[config.mk]
export PLATFORM = ihp-sg13g2
export DESIGN_NAME = mem_port_arbiter
export DESIGN_NICKNAME = d
export VERILOG_FILES = /design/src/rtl/mem_port_arbiter.sv
export SDC_FILE = /design/constraint.sdc
export NUM_CORES = 1
export LEC_CHECK = 0
export BUFFER_PORTS_ARGS = -buffer_cell sg13g2_buf_2
export CORE_UTILIZATION = 38
export DETAILED_ROUTE_END_ITERATION = 8
export PLACE_DENSITY = 0.82
export SLEW_MARGIN = 20
export SYNTH_ARGS = -nofsm -noshare
export SYNTH_HDL_FRONTEND = slang
export SYNTH_SLANG_ARGS = --single-unit
[constraint.sdc]
create_clock -name clk -period 1.2 [get_ports clk]
set_input_delay 0.24 -clock clk [delete_from_list [all_inputs] [get_ports clk]]
set_output_delay 0.24 -clock clk [all_outputs]
set_load 0.005 [all_outputs]
[src/rtl/mem_port_arbiter.sv]
// Single-port memory arbiter: LS has fixed priority over IF, with a starvation bound for IF.
// Optional address checking is enabled by defining MEM_ARB_ADDR_CHECK_EN.
module mem_port_arbiter #(
  parameter int unsigned       AWIDTH       = 32,
  parameter int unsigned       DWIDTH       = 32,
  parameter logic [AWIDTH-1:0] BASE_ADDR    = 32'h01000000,
  parameter logic [AWIDTH-1:0] MEM_BYTES    = 32'h00100000,
  parameter int unsigned       STARVE_LIMIT = 4
) (
  input  logic              clk,
  input  logic              rst,
  input  logic              if_req_i,
  input  logic [AWIDTH-1:0] if_addr_i,
  output logic              if_gnt_o,
  output logic              if_rvalid_o,
  output logic [DWIDTH-1:0] if_rdata_o,
  output logic              if_err_o,
  input  logic              ls_req_i,
  input  logic              ls_we_i,
  input  logic [AWIDTH-1:0] ls_addr_i,
  input  logic [DWIDTH-1:0] ls_wdata_i,
  output logic              ls_gnt_o,
  output logic              ls_rvalid_o,
  output logic [DWIDTH-1:0] ls_rdata_o,
  output logic              ls_err_o,
  output logic [AWIDTH-1:0] mem_addr_o,
  output logic [DWIDTH-1:0] mem_data_o,
  output logic              mem_read_en_o,
  output logic              mem_write_en_o,
  input  logic [DWIDTH-1:0] mem_data_i
);

  localparam int unsigned   CW    = $clog2(STARVE_LIMIT + 1);
  localparam logic [CW-1:0] LIMIT = CW'(STARVE_LIMIT);

`ifdef MEM_ARB_ADDR_CHECK_EN
  function automatic logic addr_bad(input logic [AWIDTH-1:0] a);
    addr_bad = (a[1:0] != 2'b00) || (a < BASE_ADDR) ||
               (a > BASE_ADDR + MEM_BYTES - AWIDTH'(4));
  endfunction
`endif

  logic [CW-1:0]     r_starve_cnt;
  logic              r_rsp_vld_p1;
  logic              r_rsp_ls_p1;
  logic              r_rsp_err_p1;
  logic [DWIDTH-1:0] r_rsp_data_p1;

  logic              w_starved;
  logic              w_if_gnt;
  logic              w_ls_gnt;
  logic              w_any_gnt;
  logic              w_rd;
  logic              w_err;
  logic [AWIDTH-1:0] w_addr;

  // Stage p0: combinational grant and memory drive
  assign w_starved = if_req_i && (r_starve_cnt == LIMIT);
  assign w_ls_gnt  = !rst && ls_req_i && !w_starved;
  assign w_if_gnt  = !rst && if_req_i && !w_ls_gnt;
  assign w_any_gnt = w_ls_gnt || w_if_gnt;
  assign w_addr    = w_ls_gnt ? ls_addr_i : if_addr_i;
  assign w_rd      = w_if_gnt || (w_ls_gnt && !ls_we_i);

`ifdef MEM_ARB_ADDR_CHECK_EN
  assign w_err = w_any_gnt && addr_bad(w_addr);
`else
  assign w_err = 1'b0;
`endif

  assign if_gnt_o       = w_if_gnt;
  assign ls_gnt_o       = w_ls_gnt;
  assign mem_addr_o     = w_any_gnt ? w_addr : '0;
  assign mem_data_o     = w_any_gnt ? ls_wdata_i : '0;
  assign mem_read_en_o  = w_rd && !w_err;
  assign mem_write_en_o = w_ls_gnt && ls_we_i && !w_err;

  always_ff @(posedge clk) begin
    if (rst) begin
      r_starve_cnt <= '0;
    end else if (!if_req_i || w_if_gnt) begin
      r_starve_cnt <= '0;
    end else if (r_starve_cnt != LIMIT) begin
      r_starve_cnt <= r_starve_cnt + CW'(1);
    end
  end

  // Stage p1: registered response, routed to the owning port
  always_ff @(posedge clk) begin
    if (rst) begin
      r_rsp_vld_p1 <= 1'b0;
      r_rsp_ls_p1  <= 1'b0;
      r_rsp_err_p1 <= 1'b0;
    end else begin
      r_rsp_vld_p1 <= w_any_gnt;
      r_rsp_ls_p1  <= w_ls_gnt;
      r_rsp_err_p1 <= w_err;
    end
  end

  always_ff @(posedge clk) begin
    r_rsp_data_p1 <= (w_rd && !w_err) ? mem_data_i : '0;
  end

  // Gating with rst drops a response that was pending when reset arrived.
  assign if_rvalid_o = !rst && r_rsp_vld_p1 && !r_rsp_ls_p1;
  assign ls_rvalid_o = !rst && r_rsp_vld_p1 && r_rsp_ls_p1;
  assign if_rdata_o  = if_rvalid_o ? r_rsp_data_p1 : '0;
  assign ls_rdata_o  = ls_rvalid_o ? r_rsp_data_p1 : '0;
  assign if_err_o    = if_rvalid_o && r_rsp_err_p1;
  assign ls_err_o    = ls_rvalid_o && r_rsp_err_p1;

endmodule

==> impl_metrics.env, run 1 <==
export IMPL_outcome="finished with violations"
export IMPL_maxCapViolCount=0
export IMPL_cts_tree="built"
export IMPL_clkSinkCount=37
export IMPL_antenna_found_initial=0
export IMPL_via_per_inst=4.60
export IMPL_drv_fanout=0
export IMPL_reg2reg_slack_ps=30
export IMPL_slowest_delay_ps=180
export IMPL_rsz0062_at_grt="true"
export IMPL_period_share_pct=113
export IMPL_grt_pass1_vias=3101
export IMPL_finClkSkew_ps=3.85
export IMPL_clock_latency_ps=220
export IMPL_cp_start_kind="flip-flop"
export IMPL_syn_inst=312
export IMPL_placed_cells=635
export IMPL_cp_max_fo=6
export IMPL_synth_area_um2=4140
export IMPL_wl_metal2_um=7980
export IMPL_yosysWarnings=1
export IMPL_critical_path_top_delay_family="compound AO/OA/AOI/OAI gates"
export IMPL_gp_congestion=0.722
export IMPL_cpMaxStageDelayCell="dfrbpq_1"
export IMPL_drc_errors=0
export IMPL_drive_gt1_share_pct=49.8
export IMPL_hold_viol=0
export IMPL_wl_metal4_um=561
export IMPL_root_buffer="buf_4"
export IMPL_start_util_pct=39.1
export IMPL_dr_max_layer_used="Metal4"
export IMPL_syn_to_final_growth_pct=94.2
export IMPL_fin_nets=794
export IMPL_tightest_slew_ps=139
export IMPL_path_class="reg2out"
export IMPL_min_path_type="in2reg"
export IMPL_setup_ws_ps=-154
export IMPL_die_y_um=139
export IMPL_setup_viol=97
export IMPL_place_area_um2=7120
export IMPL_endpoint_kind="output port"
export IMPL_io_buffers=266
export IMPL_synth_cell_types=20
export IMPL_fin_area_um2=8050
export IMPL_numCtsBuffers=9
export IMPL_grt_max_degree=9
export IMPL_wl_metal3_um=8330
export IMPL_mostFrequentLayoutCells="buf_2, and2_1, inv_1"
export IMPL_power_leakage_nw=240
export IMPL_final_common_cell="buf_2"
export IMPL_post_dp_hpwl_um=14300
export IMPL_n_antenna_cell=0
export IMPL_clock_fmax_ghz=0.739
export IMPL_dieArea_um2=19400
export IMPL_finalWirelength_um=16900
export IMPL_taps=0
export IMPL_cts_max_path_buffers=2
export IMPL_yosys_register_bits=37
export IMPL_finalCriticalPeriod_ps=1350
export IMPL_first_pass_iters=4
export IMPL_antenna_left=0
export IMPL_grt_util_all_layers_pct=11.1
export IMPL_clkTransAtPathRegs_ps=40
export IMPL_cp_cell_sequence="nand2b_1 -> o21ai_1 -> nand2_2 -> buf_2 -> o21ai_1 -> buf_2"
export IMPL_avgRoutedWirePerCell_um=25.5
export IMPL_pin_count=269
export IMPL_grt_overflow=0
export IMPL_critPathRequiredTime_ps=960
export IMPL_crit_buf_inv=2
export IMPL_critical_path_arrival_ps=1110
export IMPL_holdBufCountCts=0
export IMPL_rows=27
export IMPL_maxSlewViolCount=0
export IMPL_htreeDepth=3
export IMPL_violations="setup timing"
export IMPL_die_w_um=139
export IMPL_vias=3042
export IMPL_slew_limit_headroom_pct=94.5
export IMPL_core_um2=10600
export IMPL_final_cells=662
export IMPL_p_per_area_nw_per_um2=366
export IMPL_p_total_w=0.00294
export IMPL_peakVddDrop_uv=3020
export IMPL_yosysSeqAreaShare_pct=43.8
export IMPL_drt_initial_drc_count=200
export IMPL_synth_avg_cell_area_um2=13.3
export IMPL_grt_pass1_wl_um=23400
## where the power goes
group	internal [W]	total, W	switching [W]
Combinational	0.000400	0.000636	0.000236
Sequential	0.00173	0.00175	0.0000176
Clock	0.000282	0.000558	0.000276
Total	0.00241	0.00294	0.000530
## timing repair
item / CTS / global route
resized for setup: 32 / 40
setup buffers: 34 / 6
setup endpoints to repair: 106 / 142
pin swaps: 7 / 7
cloned: 0 / 0
## registers in the layout (all words and copies together), names as in the netlist
name	cells
r_rsp_data_p1	32
r_rsp_vld_p1	1
r_starve_cnt	3
r_rsp_ls_p1	1
## metal layers
metal	GRT usage [%]	up-vias
Metal1	-	1615
Metal2	25.5	1356
Metal3	19.5	71
Metal4	0.264	0
Metal5	0	-
## layout make-up
type | count | area, um^2
clock buffers | 9 | 131
clock inverters | 3 | 16.3
fillers | 478 | 2540
inverters | 35 | 191
multi-input cells | 215 | 1940
flip-flops and latches | 37 | 1820
tie cells | 39 | 283
repair buffers | 324 | 3670
## stage by stage
step                      setup slack (ps)  TNS, ps  utilization, %  hold WS (ps)
after floorplan                        120        0               -           288
after global placement               -30.8     -330            67.2           315
after detailed placement             -72.2    -1100            67.3           327
after CTS                             -164    -7010            72.1           160
after global routing                  -292   -19370            76.0           145
final                                 -154    -6960            76.0           167
## worst reg2reg max path, stage delays in order, from the launching register on
cell,delay [ps]
dfrbpq_1,180
nand2b_1,80
o21ai_1,140
buf_1,100
buf_2,70
a22oi_1,70
buf_1,100
buf_8,90
buf_16,80
buf_16,70
nor2b_1,60
## Yosys cell counts
master / instances / area share (%)
nand2_1: 35 / 6.1
inv_1: 35 / 4.6
nor3_1: 1 / 0.22
xnor2_1: 1 / 0.35
buf_2: 4 / 0.88
buf_1: 16 / 2.8
a21oi_1: 1 / 0.22
dfrbpq_1: 37 / 44
nand2b_1: 2 / 0.44
nor2b_2: 1 / 0.31
tiehi: 1 / 0.18
nor2_1: 4 / 0.70
and2_1: 98 / 21
a21oi_2: 1 / 0.35
nor2b_1: 36 / 7.9
buf_8: 3 / 1.7
a22oi_1: 1 / 0.26
o21ai_1: 33 / 7.2
tielo: 1 / 0.18
xor2_1: 1 / 0.35
## final timing paths
check                                     from                            to  cells after the start
setup / recovery  r_starve_cnt[1]$_SDFFE_PP0P_                mem_addr_o[13]                      6
hold / removal                  mem_data_i[21]  r_rsp_data_p1[21]$_SDFF_PN0_                      2
setup reg to reg  r_starve_cnt[1]$_SDFFE_PP0P_  r_rsp_data_p1[23]$_SDFF_PN0_                     10
hold reg to reg   r_starve_cnt[0]$_SDFFE_PP0P_  r_starve_cnt[0]$_SDFFE_PP0P_                      1
## logic make-up after synthesis
kind of cell	share of synthesized area, %
AND/OR/NAND/NOR	37.1
XOR/XNOR	0.701
buffers and inverters	9.99
flip-flops	43.8
other	0.350
AO/OA/AOI/OAI	8.06
(Power assumes the default switching activity.)
==> run 2: changes to the inputs <==
--- a/config.mk
+++ b/config.mk
@@ -6,6 +6,7 @@
 export NUM_CORES = 1
 export LEC_CHECK = 0
 export BUFFER_PORTS_ARGS = -buffer_cell sg13g2_buf_2
+export CORE_MARGIN = 20
 export CORE_UTILIZATION = 38
 export DETAILED_ROUTE_END_ITERATION = 8
 export PLACE_DENSITY = 0.82
==> run 2 against run 1 <==
The run still ends with setup timing unresolved. Clock power about the same. Critical path depth up 1. Combinational power down 9.4%. Hold slack worse by 9.8 ps. Non-clock buffer count down 3. Total power down 2.2%. Sequential share of layout area up 0.70 points. Cell count down 0.45%. Global-route usage down 0.89 points. Sequential power about the same. Largest cell class unchanged.
==> impl_metrics.env, run 2 (synthesized netlist as in run 1, its figures left out) <==
export IMPL_cts_tree="built"
export IMPL_rows=26
export IMPL_setup_ws_ps=-172
export IMPL_peakVddDrop_uv=8250
export IMPL_root_buffer="buf_4"
export IMPL_wl_metal2_um=8340
export IMPL_grt_util_all_layers_pct=10.2
export IMPL_via_per_inst=4.47
export IMPL_holdPathStages=2
export IMPL_path_class="reg2out"
export IMPL_cp_cell_sequence="nand2b_1 -> o21ai_1 -> nand2_2 -> buf_8 -> buf_2 -> o21ai_1 -> buf_2"
export IMPL_rsz0062_at_grt="true"
export IMPL_clkTransAtPathRegs_ps=40
export IMPL_period_share_pct=114
export IMPL_mostFrequentLayoutCells="buf_2, and2_1, inv_1, tiehi, dfrbpq_1"
export IMPL_syn_to_final_growth_pct=88.3
export IMPL_io_buffers=266
export IMPL_taps=0
export IMPL_setup_viol=88
export IMPL_die_y_um=144
export IMPL_grt_pass1_vias=2971
export IMPL_grt_overflow=0
export IMPL_critPathRequiredTime_ps=960
export IMPL_clkSinkCount=37
export IMPL_reg2reg_slack_ps=60
export IMPL_antenna_left=0
export IMPL_cp_max_fo=7
export IMPL_clock_latency_ps=230
export IMPL_cts_max_path_buffers=2
export IMPL_reg2regPathDepth=10
export IMPL_min_path_type="in2reg"
export IMPL_outcome="finished with violations"
export IMPL_antenna_found_initial=0
export IMPL_gp_congestion=0.677
export IMPL_drv_fanout=0
export IMPL_final_common_cell="buf_2"
export IMPL_die_w_um=144
export IMPL_cpMaxStageDelayCell="dfrbpq_1"
export IMPL_drc_errors=0
export IMPL_clock_fmax_ghz=0.729
export IMPL_first_pass_iters=4
export IMPL_wl_metal3_um=7830
export IMPL_vias=2943
export IMPL_maxCapViolCount=0
export IMPL_grt_max_degree=9
export IMPL_start_util_pct=40.5
export IMPL_reg_top3="r_rsp_data_p1 (32), r_starve_cnt (3)"
export IMPL_endpoint_kind="output port"
export IMPL_crit_buf_inv=3
export IMPL_n_antenna_cell=0
export IMPL_avgRoutedWirePerCell_um=24.9
export IMPL_pin_count=269
export IMPL_fin_area_um2=7800
export IMPL_finClkSkew_ps=3.96
export IMPL_worstHoldStart="mem_data_i[9]"
export IMPL_core_um2=10200
export IMPL_rr_endpoint="r_rsp_data_p1[30]$_SDFF_PN0_"
export IMPL_slew_limit_headroom_pct=94.2
export IMPL_tightest_slew_ps=144
export IMPL_dieArea_um2=20900
export IMPL_drt_initial_drc_count=91
export IMPL_numCtsBuffers=9
export IMPL_critical_path_top_delay_family="buffers and inverters"
export IMPL_hold_end="r_rsp_data_p1[9]$_SDFF_PN0_"
export IMPL_violations="setup timing"
export IMPL_largest_register_ffs=32
export IMPL_drive_gt1_share_pct=50.2
export IMPL_cp_start_kind="flip-flop"
export IMPL_maxSlewViolCount=0
export IMPL_fin_nets=791
export IMPL_rr_startpoint="r_starve_cnt[1]$_SDFFE_PP0P_"
export IMPL_finalWirelength_um=16400
export IMPL_grt_pass1_wl_um=22900
export IMPL_startpoint="r_starve_cnt[1]$_SDFFE_PP0P_"
export IMPL_post_dp_hpwl_um=14200
export IMPL_finalCriticalPeriod_ps=1370
export IMPL_largest_register="r_rsp_data_p1"
export IMPL_hold_ws_ps=158
export IMPL_wl_metal4_um=261
export IMPL_hold_viol=0
export IMPL_p_total_w=0.00288
export IMPL_p_per_area_nw_per_um2=369
export IMPL_critical_path_arrival_ps=1130
export IMPL_slowest_delay_ps=180
export IMPL_htreeDepth=3
export IMPL_place_area_um2=7210
export IMPL_power_leakage_nw=230
[run 2: cell count changes in the layout (fill, tap and decap cells not counted), sizes merged]
cell	previous run	this run
buf	333	330
[run 2: cell type report]
cell class              count  area, um^2
repair buffers            321        3430
fillers                   463        2430
multi-input cells         215        1940
flip-flops and latches     37        1820
tie cells                  39         283
inverters                  35         192
clock buffers               9         131
clock inverters             3        16.3
[run 2: worst max-delay path by stage]
| stage | to | slack [ps] | cells after the start |
|---|---|---|---|
| after floorplan | mem_read_en_o | 120 | 6 |
| after global placement | mem_addr_o[26] | 10 | 7 |
| after detailed placement | mem_addr_o[26] | -40 | 7 |
| after CTS | mem_addr_o[6] | -160 | 7 |
| after global routing | mem_addr_o[21] | -240 | 7 |
| final | mem_addr_o[21] | -170 | 7 |
[run 2: what timing repair did]
item | CTS | global route
hold buffers | 0 | 0
resized for setup | 16 | 32
endpoints found under the setup margin | 93 | 105
setup buffers | 12 | 4
hold endpoints to repair | 0 | 0
pin swaps | 6 | 12
[run 2: power by group]
| part | internal (W) | switching (W) |
|---|---|---|
| logic | 0.000354 | 0.000222 |
| clock network | 0.000282 | 0.000274 |
| registers | 0.00173 | 0.0000168 |
| total | 0.00236 | 0.000512 |
[run 2: per-stage QoR]
| step | setup TNS, ps | worst slack (ps) | util, % | cells |
|---|---|---|---|---|
| 3_5_place_dp | -429 | -43.8 | 70.5 | 634 |
| 3_3_place_gp | 0 | 10.8 | 70.5 | 634 |
| 2_1_floorplan | 0 | 120 | - | 349 |
| 5_1_grt | -12720 | -243 | 76.2 | 659 |
| 4_1_cts | -6750 | -162 | 73.7 | 657 |
| 6_report | -5340 | -172 | 76.2 | 659 |
[run 2: per-layer routing]
layer   up-vias  track usage (%)  share of wire, %
Metal4        0            0.153               1.6
Metal2     1281             24.5                51
Metal1     1605                -                 -
Metal5        -                0                 0
Metal3       57             17.2                48
